File: src/rtl/gate_bist_pkg.sv
// Shared types and constants for the gate-model BIST controller.
// Tap masks select the feedback bits of the LFSR (x^11+x^9+1) and MISR (x^10+x^7+1).
package gate_bist_pkg;

    localparam int DEF_IN_W  = 11;
    localparam int DEF_OUT_W = 10;
    localparam int CNT_W     = 12;

    localparam logic [10:0] LFSR_TAP = 11'h500;
    localparam logic [9:0]  MISR_TAP = 10'h240;

    typedef enum logic [1:0] {
        ST_IDLE = 2'd0,
        ST_RUN  = 2'd1,
        ST_DONE = 2'd2
    } state_e;

endpackage

File: src/rtl/gate_bist_misr.sv
// Multiple-input signature register: shift with tap feedback, xor in the response word.
// Reset clears to zero; load restores the run seed.
module gate_bist_misr
    import gate_bist_pkg::*;
#(
    parameter int           W    = DEF_OUT_W,
    parameter logic [W-1:0] TAP  = W'(MISR_TAP),
    parameter logic [W-1:0] SEED = '0
) (
    input  logic         clk,
    input  logic         rst_n,
    input  logic         load,
    input  logic         en,
    input  logic [W-1:0] d,
    output logic [W-1:0] q
);

    always_ff @(posedge clk or negedge rst_n) begin
        if (!rst_n)
            q <= '0;
        else if (load)
            q <= SEED;
        else if (en)
            q <= {q[W-2:0], ^(q & TAP)} ^ d;
    end

endmodule

File: src/rtl/gate_bist_ctrl.sv
// BIST controller: LFSR pattern generator, run counter and FSM driving a combinational
// gate model, with the response compacted by gate_bist_misr.
module gate_bist_ctrl
    import gate_bist_pkg::*;
#(
    parameter int              IN_W       = DEF_IN_W,
    parameter int              OUT_W      = DEF_OUT_W,
    parameter int              N_PATTERNS = 2047,
    parameter logic [IN_W-1:0] LFSR_SEED  = IN_W'(1),
    parameter logic [OUT_W-1:0] MISR_SEED = '0
) (
    input  logic             clk,
    input  logic             rst_n,
    input  logic             start,
    input  logic             abort,
    input  logic [OUT_W-1:0] golden_i,
    input  logic [OUT_W-1:0] resp_i,
    output logic [IN_W-1:0]  pattern_o,
    output logic             busy,
    output logic             done,
    output logic             pass_o,
    output logic [OUT_W-1:0] signature_o,
    output logic [CNT_W-1:0] pattern_cnt
);

    localparam logic [1:0] IDLE = 2'(ST_IDLE);
    localparam logic [1:0] RUN  = 2'(ST_RUN);
    localparam logic [1:0] DONE = 2'(ST_DONE);

    localparam logic [CNT_W-1:0] LAST_CNT = CNT_W'(N_PATTERNS - 1);

    logic [1:0]       state;
    logic [IN_W-1:0]  lfsr;
    logic [CNT_W-1:0] cnt;
    logic             go;
    logic             step;

    // start is only honoured outside RUN, and abort overrides it
    assign go   = start && !abort && (state != RUN);
    assign step = (state == RUN) && !abort;

    always_ff @(posedge clk or negedge rst_n) begin
        if (!rst_n) begin
            state <= IDLE;
            lfsr  <= LFSR_SEED;
            cnt   <= '0;
        end else if (abort) begin
            state <= IDLE;
        end else begin
            case (state)
                IDLE, DONE: begin
                    if (start) begin
                        state <= RUN;
                        lfsr  <= LFSR_SEED;
                        cnt   <= '0;
                    end
                end
                RUN: begin
                    lfsr <= {lfsr[IN_W-2:0], ^(lfsr & IN_W'(LFSR_TAP))};
                    cnt  <= cnt + 1'b1;
                    if (cnt == LAST_CNT)
                        state <= DONE;
                end
                default: state <= IDLE;
            endcase
        end
    end

    gate_bist_misr #(
        .W    (OUT_W),
        .TAP  (OUT_W'(MISR_TAP)),
        .SEED (MISR_SEED)
    ) u_misr (
        .clk   (clk),
        .rst_n (rst_n),
        .load  (go),
        .en    (step),
        .d     (resp_i),
        .q     (signature_o)
    );

    assign busy        = (state == RUN);
    assign done        = (state == DONE);
    assign pattern_o   = busy ? lfsr : '0;
    assign pass_o      = done && (signature_o == golden_i);
    assign pattern_cnt = cnt;

endmodule
File: config.mk
export PLATFORM = ihp-sg13g2
export DESIGN_NAME = gate_bist_ctrl
export DESIGN_NICKNAME = d
export VERILOG_FILES = /design/src/rtl/gate_bist_pkg.sv /design/src/rtl/gate_bist_misr.sv /design/src/rtl/gate_bist_ctrl.sv
export SDC_FILE = /design/constraint.sdc
export NUM_CORES = 1
export LEC_CHECK = 0
export ABC_AREA = 1
export BUFFER_PORTS_ARGS = -buffer_cell sg13g2_buf_1
export CAP_MARGIN = 5
export CORE_ASPECT_RATIO = 0.9
export CORE_MARGIN = 17
export CORE_UTILIZATION = 40
export CTS_CLUSTER_SIZE = 4
export DETAILED_ROUTE_END_ITERATION = 7
export SETUP_SLACK_MARGIN = 0.1
export SLEW_MARGIN = 20
export SYNTH_ARGS = -nofsm -noshare
export SYNTH_HDL_FRONTEND = slang
export SYNTH_SLANG_ARGS = --single-unit
export TNS_END_PERCENT = 100
File: constraint.sdc
create_clock -name clk -period 1.3 [get_ports clk]
set_clock_uncertainty 0.1 [all_clocks]
set_input_delay 0.13 -clock clk [delete_from_list [all_inputs] [get_ports clk]]
set_output_delay 0.13 -clock clk [all_outputs]
set_load 0.02 [all_outputs]
==> results of run 1 <==
-- cells by family (layout without fill, tap and decap cells) --
family,Yosys count,in the layout,share of synthesized area (%)
flip-flops,35,35,51.5
AO/OA/AOI/OAI,44,44,12.7
AND/OR/NAND/NOR,97,97,23.7
XOR/XNOR,11,11,4.80
buffers and inverters,43,132,7.30
-- final cells by class --
| class | count | area share [%] |
|---|---|---|
| Sequential cell | 35 | 42.2 |
| Multi-Input combinational cell | 152 | 33.8 |
| Timing Repair Buffer | 78 | 14.8 |
| Inverter | 40 | 5.43 |
| Clock buffer | 9 | 3.18 |
| Clock inverter | 5 | 0.662 |
-- worst max-delay path, stage by stage (launching register included) --
cell and delay, ns:
dfrbpq_2 0.20, inv_1 0.04, a22oi_1 0.09, nand4_1 0.16
nor3_2 0.12, buf_2 0.12
-- synthesized netlist by cell type --
cell type / number
inv_2: 2
nand2b_1: 3
a21oi_1: 8
xor2_1: 9
nand3_1: 6
nor2b_2: 1
xnor2_1: 2
buf_1: 3
nand2_2: 3
dfrbpq_1: 35
nand4_1: 5
nor2_1: 25
nand2_1: 38
nor2b_1: 6
nor3_1: 8
nor2_2: 2
a21o_1: 3
o21ai_1: 25
a22oi_1: 8
inv_1: 38
-- flip-flops by register name, summed over array words and instances (netlist names) --
name	flops
pattern_cnt	12
lfsr	11
u_misr.q	10
state	2
-- power groups by stage --
stage | Sequential, mW | Combinational, mW | Clock, mW
final | 1.72 | 0.467 | 0.527
after CTS | 1.72 | 0.449 | 0.542
after global placement | 1.73 | 0.443 | 0
after global routing | 1.74 | 0.530 | 0.582
after detailed placement | 1.74 | 0.437 | 0
after floorplan | 1.78 | 0.212 | 0
-- worst max-delay path by stage --
| stage | cells past startpoint | start | end | slack [ns] |
|---|---|---|---|---|
| 6_report | 5 | u_misr.q[5] | pass_o | 0.12 |
| 5_1_grt | 5 | u_misr.q[9] | pass_o | 0.04 |
| 4_1_cts | 5 | u_misr.q[9] | pass_o | 0.10 |
| 3_5_place_dp | 7 | state[0] | u_misr.q[1] | 0.16 |
| 3_3_place_gp | 7 | state[0] | u_misr.q[1] | 0.19 |
| 2_1_floorplan | 8 | state[0] | pattern_cnt[3] | 0.25 |
-- repair_timing --
item                       4_1_cts  5_1_grt
setup buffers                    0        6
pin swaps                        1        4
setup endpoints to repair        8       22
resized for setup               14        9
-- metal layers --
| metal | GRT usage [%] | vias up | wire (um) | share of wire [%] |
|---|---|---|---|---|
| Metal1 | - | 941 | - | - |
| Metal2 | 16.2 | 781 | 3590 | 52 |
| Metal3 | 10.5 | 18 | 3200 | 46 |
| Metal4 | 0 | 0 | 97 | 1.4 |
| Metal5 | 0 | - | 0 | 0 |
-- metrics by stage --
step,area (um2),setup WS [ns]
6_report,4110,0.117
5_1_grt,4110,0.0409
4_1_cts,4040,0.102
3_5_place_dp,3850,0.157
3_3_place_gp,3850,0.190
2_1_floorplan,3330,0.246
==> flow_summary.yaml, run 1 <==
power_and_ir_drop:
  power_frac_comb_pct: 17.2
  clkPwrFrac_pct: 19.4
  netSwitchingFraction_pct: 23.0
  power_mw: 2.72
  powerDensity_mw_per_mm2: 661
  ir_drop_v: 0.00326
  seq_power_share_pct: 63.4
  switchingPower_mw: 0.625
  power.leakage_nw: 250
  intPower_mw: 2.09
final_layout:
  layout_common_cells: "buf_1 (69), inv_1 (42), nand2_1 (36)"
  drive_gt1_share_pct: 13.2
  n_antenna_cell: 0
  nNetsFinal: 340
  multi_input_area_mm2: 0.00139
  fin_cells: 319
  final_common_cell: "buf_1"
  fillCellCount: 487
  area_delta_synth_final_pct: 23.5
  finish.utilization_pct: 51.8
  regArea_mm2: 0.00173
synth:
  ys_seq_area_share_pct: 51.5
  yosys_warnings: 1
  syn_nets: 254
  syn_area_per_cell_um2: 14.5
  synth_area_mm2: 0.00333
  syn_inst: 230
  synth_seq_cells: 35
  synth_top_area_share_pct: 51.5
  yosysTopAreaCell: "dfrbpq_1"
  netlist_top_cells_area: "dfrbpq_1 (52%), nand2_1 (8.3%), o21ai_1 (6.8%)"
  synth.distinct_cells: 20
clock_network:
  clock_latency_ns: 0.22
  htreeDepth: 3
  clock_path_buffers: 2
  cts_tree: "built"
  cts-hold-fix-buffers: 0
  cts-buffers-inserted: 9
  path_clk_slew_ns: 0.04
  cts.sinks: 35
  cts_root_buffer: "buf_4"
worst_setup_path:
  crit_fanout: 3
  endpoint_kind: "output pin"
  rr_worst_depth: 7
  worstPathRequired_ns: 1.07
  crit_path_start_kind: "register"
  critical_path_arrival_ns: 0.95
  reg2reg_to: "pattern_cnt[11]"
  rrSetupSlack_ns: 0.21
  crit_type: "register to output pin"
  r2r-start: "pattern_cnt[4]"
global_route:
  overflow: 0
  grt.total_usage_pct: 6.45
  grt_pass1_wl_mm: 11.3
  grt_max_degree: 9
  grt_pass1_vias: 1879
  grt_antenna_before_repair: 0
hold_path:
  hold-path-cell-count: 4
  worstHoldEndpoint: "u_misr.q[6]"
  hold_class: "input pin to register"
  min_from: "resp_i[6]"
placement:
  io_buffer_count: 59
  dp.cells: 299
  globalplace.congestion: 0.528
  post-dp-hpwl_mm: 5.48
sta:
  setup_viol: 0
  fin_tns_setup_ns: 0
  fin_crit_ns: 1.18
  fin_hold_ws_ns: 0.0218
  rsz0062_at_grt: "yes"
  tightestPinTransition_ns: 0.225
  finalHoldViolCount: 0
  drv_slew: 0
  slew-limit-headroom_pct: 91.0
  drv_fanout: 0
  fin_crit_sh_pct: 91.0
  clock.fmax_mhz: 845
job:
  maxCapViolCount: 0
die:
  num_rows: 22
  die_h_um: 121
  dieWidth_um: 130
  io_pins: 60
  taps: 0
  start_util_pct: 41.9
  core_mm2: 0.00794
  fp.dieArea_mm2: 0.0157
route:
  viasPerCell: 5.45
  antenna_left: 0
  drc: 0
  detail_route.wl_per_cell_um: 21.6
  drtIter0Drc: 57
  dr_total_vias: 1740
  totalWireLength_mm: 6.89
  drtPass1Iterations: 4
outcome:
  status: "complete, no violations"
No activity file was read; power rests on OpenSTA's default activity.
==> run 2, diff against run 1 <==
ABC_AREA = default   (was 1)
==> run 2 against run 1 <==
Net effect:
- synthesized area is 2.1% higher
- first-iteration DRC count is 12% higher
- sequential cell count stayed put
- register-to-register slack worse by 0.06 ns
- cell count is 15% lower
- core utilization is 0.095 points higher
- global-route usage is 0.60 points lower
- worst setup slack better by 0.015 ns
- synthesized cell count is 20% lower
- via count is 15% lower
- combinational power is 6.6% lower
- fmax is 1.3% higher
==> flow_summary.yaml, run 2 <==
outcome:
  status: "complete, no violations"
clock_network:
  cts_tree: "built"
  cts_root_buffer: "buf_4"
  clock_latency_ns: 0.23
  htreeDepth: 3
  cts-buffers-inserted: 9
  clock_path_buffers: 2
  cts.sinks: 35
  path_clk_slew_ns: 0.04
worst_setup_path:
  worstPathRequired_ns: 1.07
  critical_path_arrival_ns: 0.94
  endpoint_kind: "output pin"
  crit_fanout: 4
  crit_type: "register to output pin"
  crit_path_start_kind: "register"
route:
  wl_metal2_mm: 3.62
  antenna_left: 0
  dr_total_vias: 1481
  wl_metal3_mm: 2.89
  wl_metal4_um: 46
  detail_route.wl_per_cell_um: 24.1
  viasPerCell: 5.44
  totalWireLength_mm: 6.56
  drtPass1Iterations: 4
  drtIter0Drc: 64
  drc: 0
synth:
  synth_seq_cells: 35
  yosysTopAreaCell: "dfrbpq_1"
  ys_seq_area_share_pct: 50.4
  syn_area_per_cell_um2: 18.6
  syn_nets: 207
  synth.distinct_cells: 30
  yosysMostFrequentCell: "dfrbpq_1"
  synthTopCellsByCount: "dfrbpq_1 (35), xnor2_1 (22), nand2_1 (18), and2_1 (17), o21ai_1 (17)"
  netlist_top_cells_area: "dfrbpq_1 (50%), xnor2_1 (9.4%), mux2_1 (6.4%)"
  synth_area_mm2: 0.00340
  synth_top_area_share_pct: 50.4
  synth_ff_type: "dfrbpq_1"
  yosys_warnings: 1
  syn_inst: 183
sta:
  setup_ws_ns: 0.132
  setup_viol: 0
  finalHoldViolCount: 0
  tightestPinTransition_ns: 0.224
  fin_tns_setup_ns: 0
  drv_fanout: 0
  fin_crit_ns: 1.17
  slew-limit-headroom_pct: 91.1
  fin_crit_sh_pct: 89.8
  rsz0062_at_grt: "yes"
  drv_slew: 0
  clock.fmax_mhz: 856
final_layout:
  final_common_cell: "buf_1"
  n_antenna_cell: 0
  drive_gt1_share_pct: 19.1
  nNetsFinal: 293
  fillCellCount: 465
  layout_common_cells: "buf_1 (67), dfrbpq_1 (25), xnor2_1 (22)"
  area_delta_synth_final_pct: 22.4
  largest_reg_flops: 12
die:
  dieWidth_um: 131
  start_util_pct: 42.4
  taps: 0
  core_mm2: 0.00802
  num_rows: 22
  io_pins: 60
  die_h_um: 121
  fp.dieArea_mm2: 0.0159
placement:
  post-dp-hpwl_mm: 5.04
  globalplace.congestion: 0.502
  post-place-ws_ns: 0.0501
  io_buffer_count: 59
power_and_ir_drop:
  ir_drop_v: 0.00744
  power.leakage_nw: 262
  power_mw: 2.67
  powerDensity_mw_per_mm2: 642
global_route:
  grt_antenna_before_repair: 0
  grt.total_usage_pct: 5.85
  overflow: 0
  grt_pass1_vias: 1577
  grt_max_degree: 9
  grt_pass1_wl_mm: 9.87
job:
  maxCapViolCount: 0
hold_path:
  hold_class: "input pin to register"
[run 2: cell count changes after synthesis, moves of 8 or more]
cell	previous run	this run
and2_1	0	17
mux2_1	0	12
xnor2_1	2	22
nor2_1	25	14
nand2_1	38	18
a22oi_1	8	0
o21ai_1	25	17
inv_1	38	5
[run 2: metal layers]
metal	share of wire (%)	global-route usage, %	up-vias
Metal5	0.046	0	-
Metal4	0.70	0	2
Metal3	44	9.15	17
Metal2	55	15.2	642
Metal1	-	-	820
[run 2: kinds of logic after synthesis]
logic type	count (synthesis)	synth area share [%]
buf+inv	12	4.43
mux	15	8.16
simple gates	74	20.1
xor+xnor	25	10.7
flops	35	50.4
compound gates	22	6.19
[run 2: through the flow]
stage | area, um2 | util [%] | hold WS (ns) | instances
after floorplan | 3400 | - | 0.127 | 183
after global placement | 3820 | 47.6 | 0.175 | 251
after detailed placement | 3820 | 47.6 | 0.180 | 251
after CTS | 4040 | 50.4 | 0.00421 | 270
after global routing | 4160 | 51.9 | 0.000923 | 272
final | 4160 | 51.9 | 0.0109 | 272
[run 2: worst paths after layout]
check	startpoint	end	slack, ns	cells past startpoint
min reg2reg	lfsr[0]	lfsr[0]	0.20	2
min	resp_i[5]	u_misr.q[5]	0.01	3
max	u_misr.q[0]	pass_o	0.13	4
min in group asynchronous	rst_n	state[1]	0.13	1
max reg2reg	state[0]	pattern_cnt[10]	0.15	5
max in group asynchronous	rst_n	pattern_cnt[2]	0.68	2
[run 2: final cells by class]
| class | instances | area [um2] | share of cell area (%) |
|---|---|---|---|
| Sequential cell | 35 | 1730 | 41.6 |
| Multi-Input combinational cell | 136 | 1570 | 37.8 |
| Timing Repair Buffer | 82 | 671 | 16.1 |
| Clock buffer | 9 | 131 | 3.14 |
| Inverter | 5 | 29.0 | 0.697 |
| Clock inverter | 5 | 27.2 | 0.654 |
[run 2: timing repair]
item / 4_1_cts / 5_1_grt
gates resized for setup: 13 / 24
setup buffers: 5 / 2
pin swaps: 0 / 3
hold buffers: 0 / 0
setup endpoints to repair: 19 / 21
[run 2: worst max-delay path, cell delays in order (launching register included)]
cell and delay (ns):
dfrbpq_1 0.23, xnor2_1 0.11, nand4_1 0.14, nor3_2 0.11
buf_2 0.12
[run 2: report_power, final]
part / switching (mW) / total (mW) / internal [mW]
combinational: 0.245 / 0.436 / 0.191
sequential: 0.0826 / 1.71 / 1.63
clock: 0.261 / 0.526 / 0.265
==> run 3, diff against run 2 <==
MAX_ROUTING_LAYER = Metal4   (was default)
==> run 3 against run 2 <==
Net effect:
- non-clock buffer count unchanged
- cell count unchanged
- sequential cell count did not move
- worst hold slack barely moved
- sequential share of layout area is essentially flat
- register-to-register slack barely moved
- fmax rose by 0.31%
- highest routed layer is now Metal4
- critical endpoint unchanged
- clock power fell by 0.8%
- core utilization barely moved
- global-route usage is 2.4 points higher
- die area did not move
==> flow_summary.yaml, run 3 (synthesis gave the netlist of run 2 again) <==
outcome:
  status: "complete, no violations"
sta:
  slew-limit-headroom_pct: 91.1
  fin_crit_sh_pct: 89.6
  setup_ws_ns: 0.136
  rsz0062_at_grt: "yes"
  finalHoldViolCount: 0
  fin_crit_ns: 1.16
  drv_slew: 0
  drv_fanout: 0
  fin_tns_setup_ns: 0
  clock.fmax_mhz: 859
  setup_viol: 0
  tightestPinTransition_ns: 0.222
route:
  wl_metal2_mm: 3.58
  dr_total_vias: 1486
  detail_route.wl_per_cell_um: 24.0
  antenna_left: 0
  drtIter0Drc: 58
  drc: 0
  wl_metal3_mm: 2.91
  wl_metal4_um: 55
  totalWireLength_mm: 6.54
  viasPerCell: 5.46
  drtPass1Iterations: 4
global_route:
  overflow: 0
  grt_antenna_before_repair: 0
  grt_pass1_wl_mm: 9.88
  grt_max_degree: 9
  grt_pass1_vias: 1586
  grt.total_usage_pct: 8.21
final_layout:
  nNetsFinal: 293
  regArea_mm2: 0.00173
  fillCellCount: 464
  n_antenna_cell: 0
  multi_input_area_mm2: 0.00157
  largest_reg_flops: 12
  drive_gt1_share_pct: 18.8
  area_delta_synth_final_pct: 22.4
  layout_common_cells: "buf_1 (68), dfrbpq_1 (25), xnor2_1 (22)"
  final_common_cell: "buf_1"
  fin_cells: 272
  finish.utilization_pct: 51.9
worst_setup_path:
  cpLargestDelayFamily: "simple AND/OR/NAND/NOR gates"
  cpMaxStageDelayCell: "dfrbpq_1"
  critical_path_arrival_ns: 0.93
  worstPathRequired_ns: 1.07
  cp_slowest_stage_delay_ns: 0.23
  crit_buf_inv: 1
  crit_type: "register to output pin"
  endpoint_kind: "output pin"
  crit_fanout: 4
  crit_path_start_kind: "register"
  crit_chain: "xnor2_1, nand4_1, nor3_2, buf_2"
power_and_ir_drop:
  power_frac_comb_pct: 16.4
  intPower_mw: 2.08
  seq_power_share_pct: 64.1
  switchingPower_mw: 0.585
  power.leakage_nw: 263
  netSwitchingFraction_pct: 21.9
  ir_drop_v: 0.00743
  clkPwrFrac_pct: 19.6
  power_mw: 2.67
  powerDensity_mw_per_mm2: 641
clock_network:
  clock_path_buffers: 2
  cts_tree: "built"
  clock_latency_ns: 0.23
  cts_root_buffer: "buf_4"
  path_clk_slew_ns: 0.04
  cts-buffers-inserted: 9
  htreeDepth: 3
  cts.sinks: 35
die:
  die_h_um: 121
  num_rows: 22
  core_mm2: 0.00802
  start_util_pct: 42.4
  dieWidth_um: 131
  fp.dieArea_mm2: 0.0159
  taps: 0
  io_pins: 60
placement:
  dp.cells: 251
  io_buffer_count: 59
  post-place-ws_ns: 0.0501
  post-dp-hpwl_mm: 5.04
  globalplace.congestion: 0.622
hold_path:
  hold_class: "input pin to register"
job:
  maxCapViolCount: 0
-- run 3: changes by cell type in the layout (fill, tap and decap cells not counted) --
| cell | delta |
|---|---|
| buf_2 | -1 |
| buf_1 | +1 |
-- run 3: per-stage QoR --
stage               hold WS, ns  area (um2)
floorplan                 0.127        3400
global placement          0.175        3820
detailed placement        0.180        3820
CTS                     0.00421        4040
global route            0.00232        4160
finish                   0.0104        4160
-- run 3: what timing repair did --
action | in CTS | in global routing
endpoints found under the setup margin | 19 | 21
hold buffers | 0 | 0
pin swaps | 0 | 3
setup buffers | 5 | 2
gates resized for setup | 13 | 23
hold endpoints to repair | 0 | 0
-- run 3: power groups by stage --
stage,combinational [mW],sequential (mW),clock (mW)
after floorplan,0.214,1.76,0
after global placement,0.407,1.71,0
after detailed placement,0.410,1.71,0
after CTS,0.424,1.69,0.543
after global routing,0.485,1.72,0.584
final,0.437,1.71,0.522
-- run 3: layout make-up --
type                       instances  area share (%)
inverter                           5           0.698
clock buffer                       9            3.14
timing repair buffer              82            16.1
multi-input combinational        136            37.8
sequential                        35            41.6
clock inverter                     5           0.654
-- run 3: layer usage --
metal	vias up	share of wire, %	track usage (%)
Metal5	-	0	-
Metal4	0	0.84	0
Metal3	14	44	9.17
Metal2	654	55	15.1
Metal1	818	-	-
-- run 3: worst paths after layout --
path | slack (ns) | start | end | cells past startpoint
worst min-delay path | 0.01 | resp_i[5] | u_misr.q[5] | 3
worst min register to register | 0.20 | lfsr[0] | lfsr[0] | 2
worst max register to register | 0.15 | state[0] | pattern_cnt[10] | 5
max in group asynchronous | 0.68 | rst_n | pattern_cnt[8] | 2
worst max-delay path | 0.14 | u_misr.q[0] | pass_o | 4
min in group asynchronous | 0.13 | rst_n | u_misr.q[9] | 1
-- run 3: tightest hold or removal path, delay by kind of cell --
family          cells  cell delay, ns
compound gates      1            0.05
xor+xnor            1            0.07
buf+inv             1            0.06
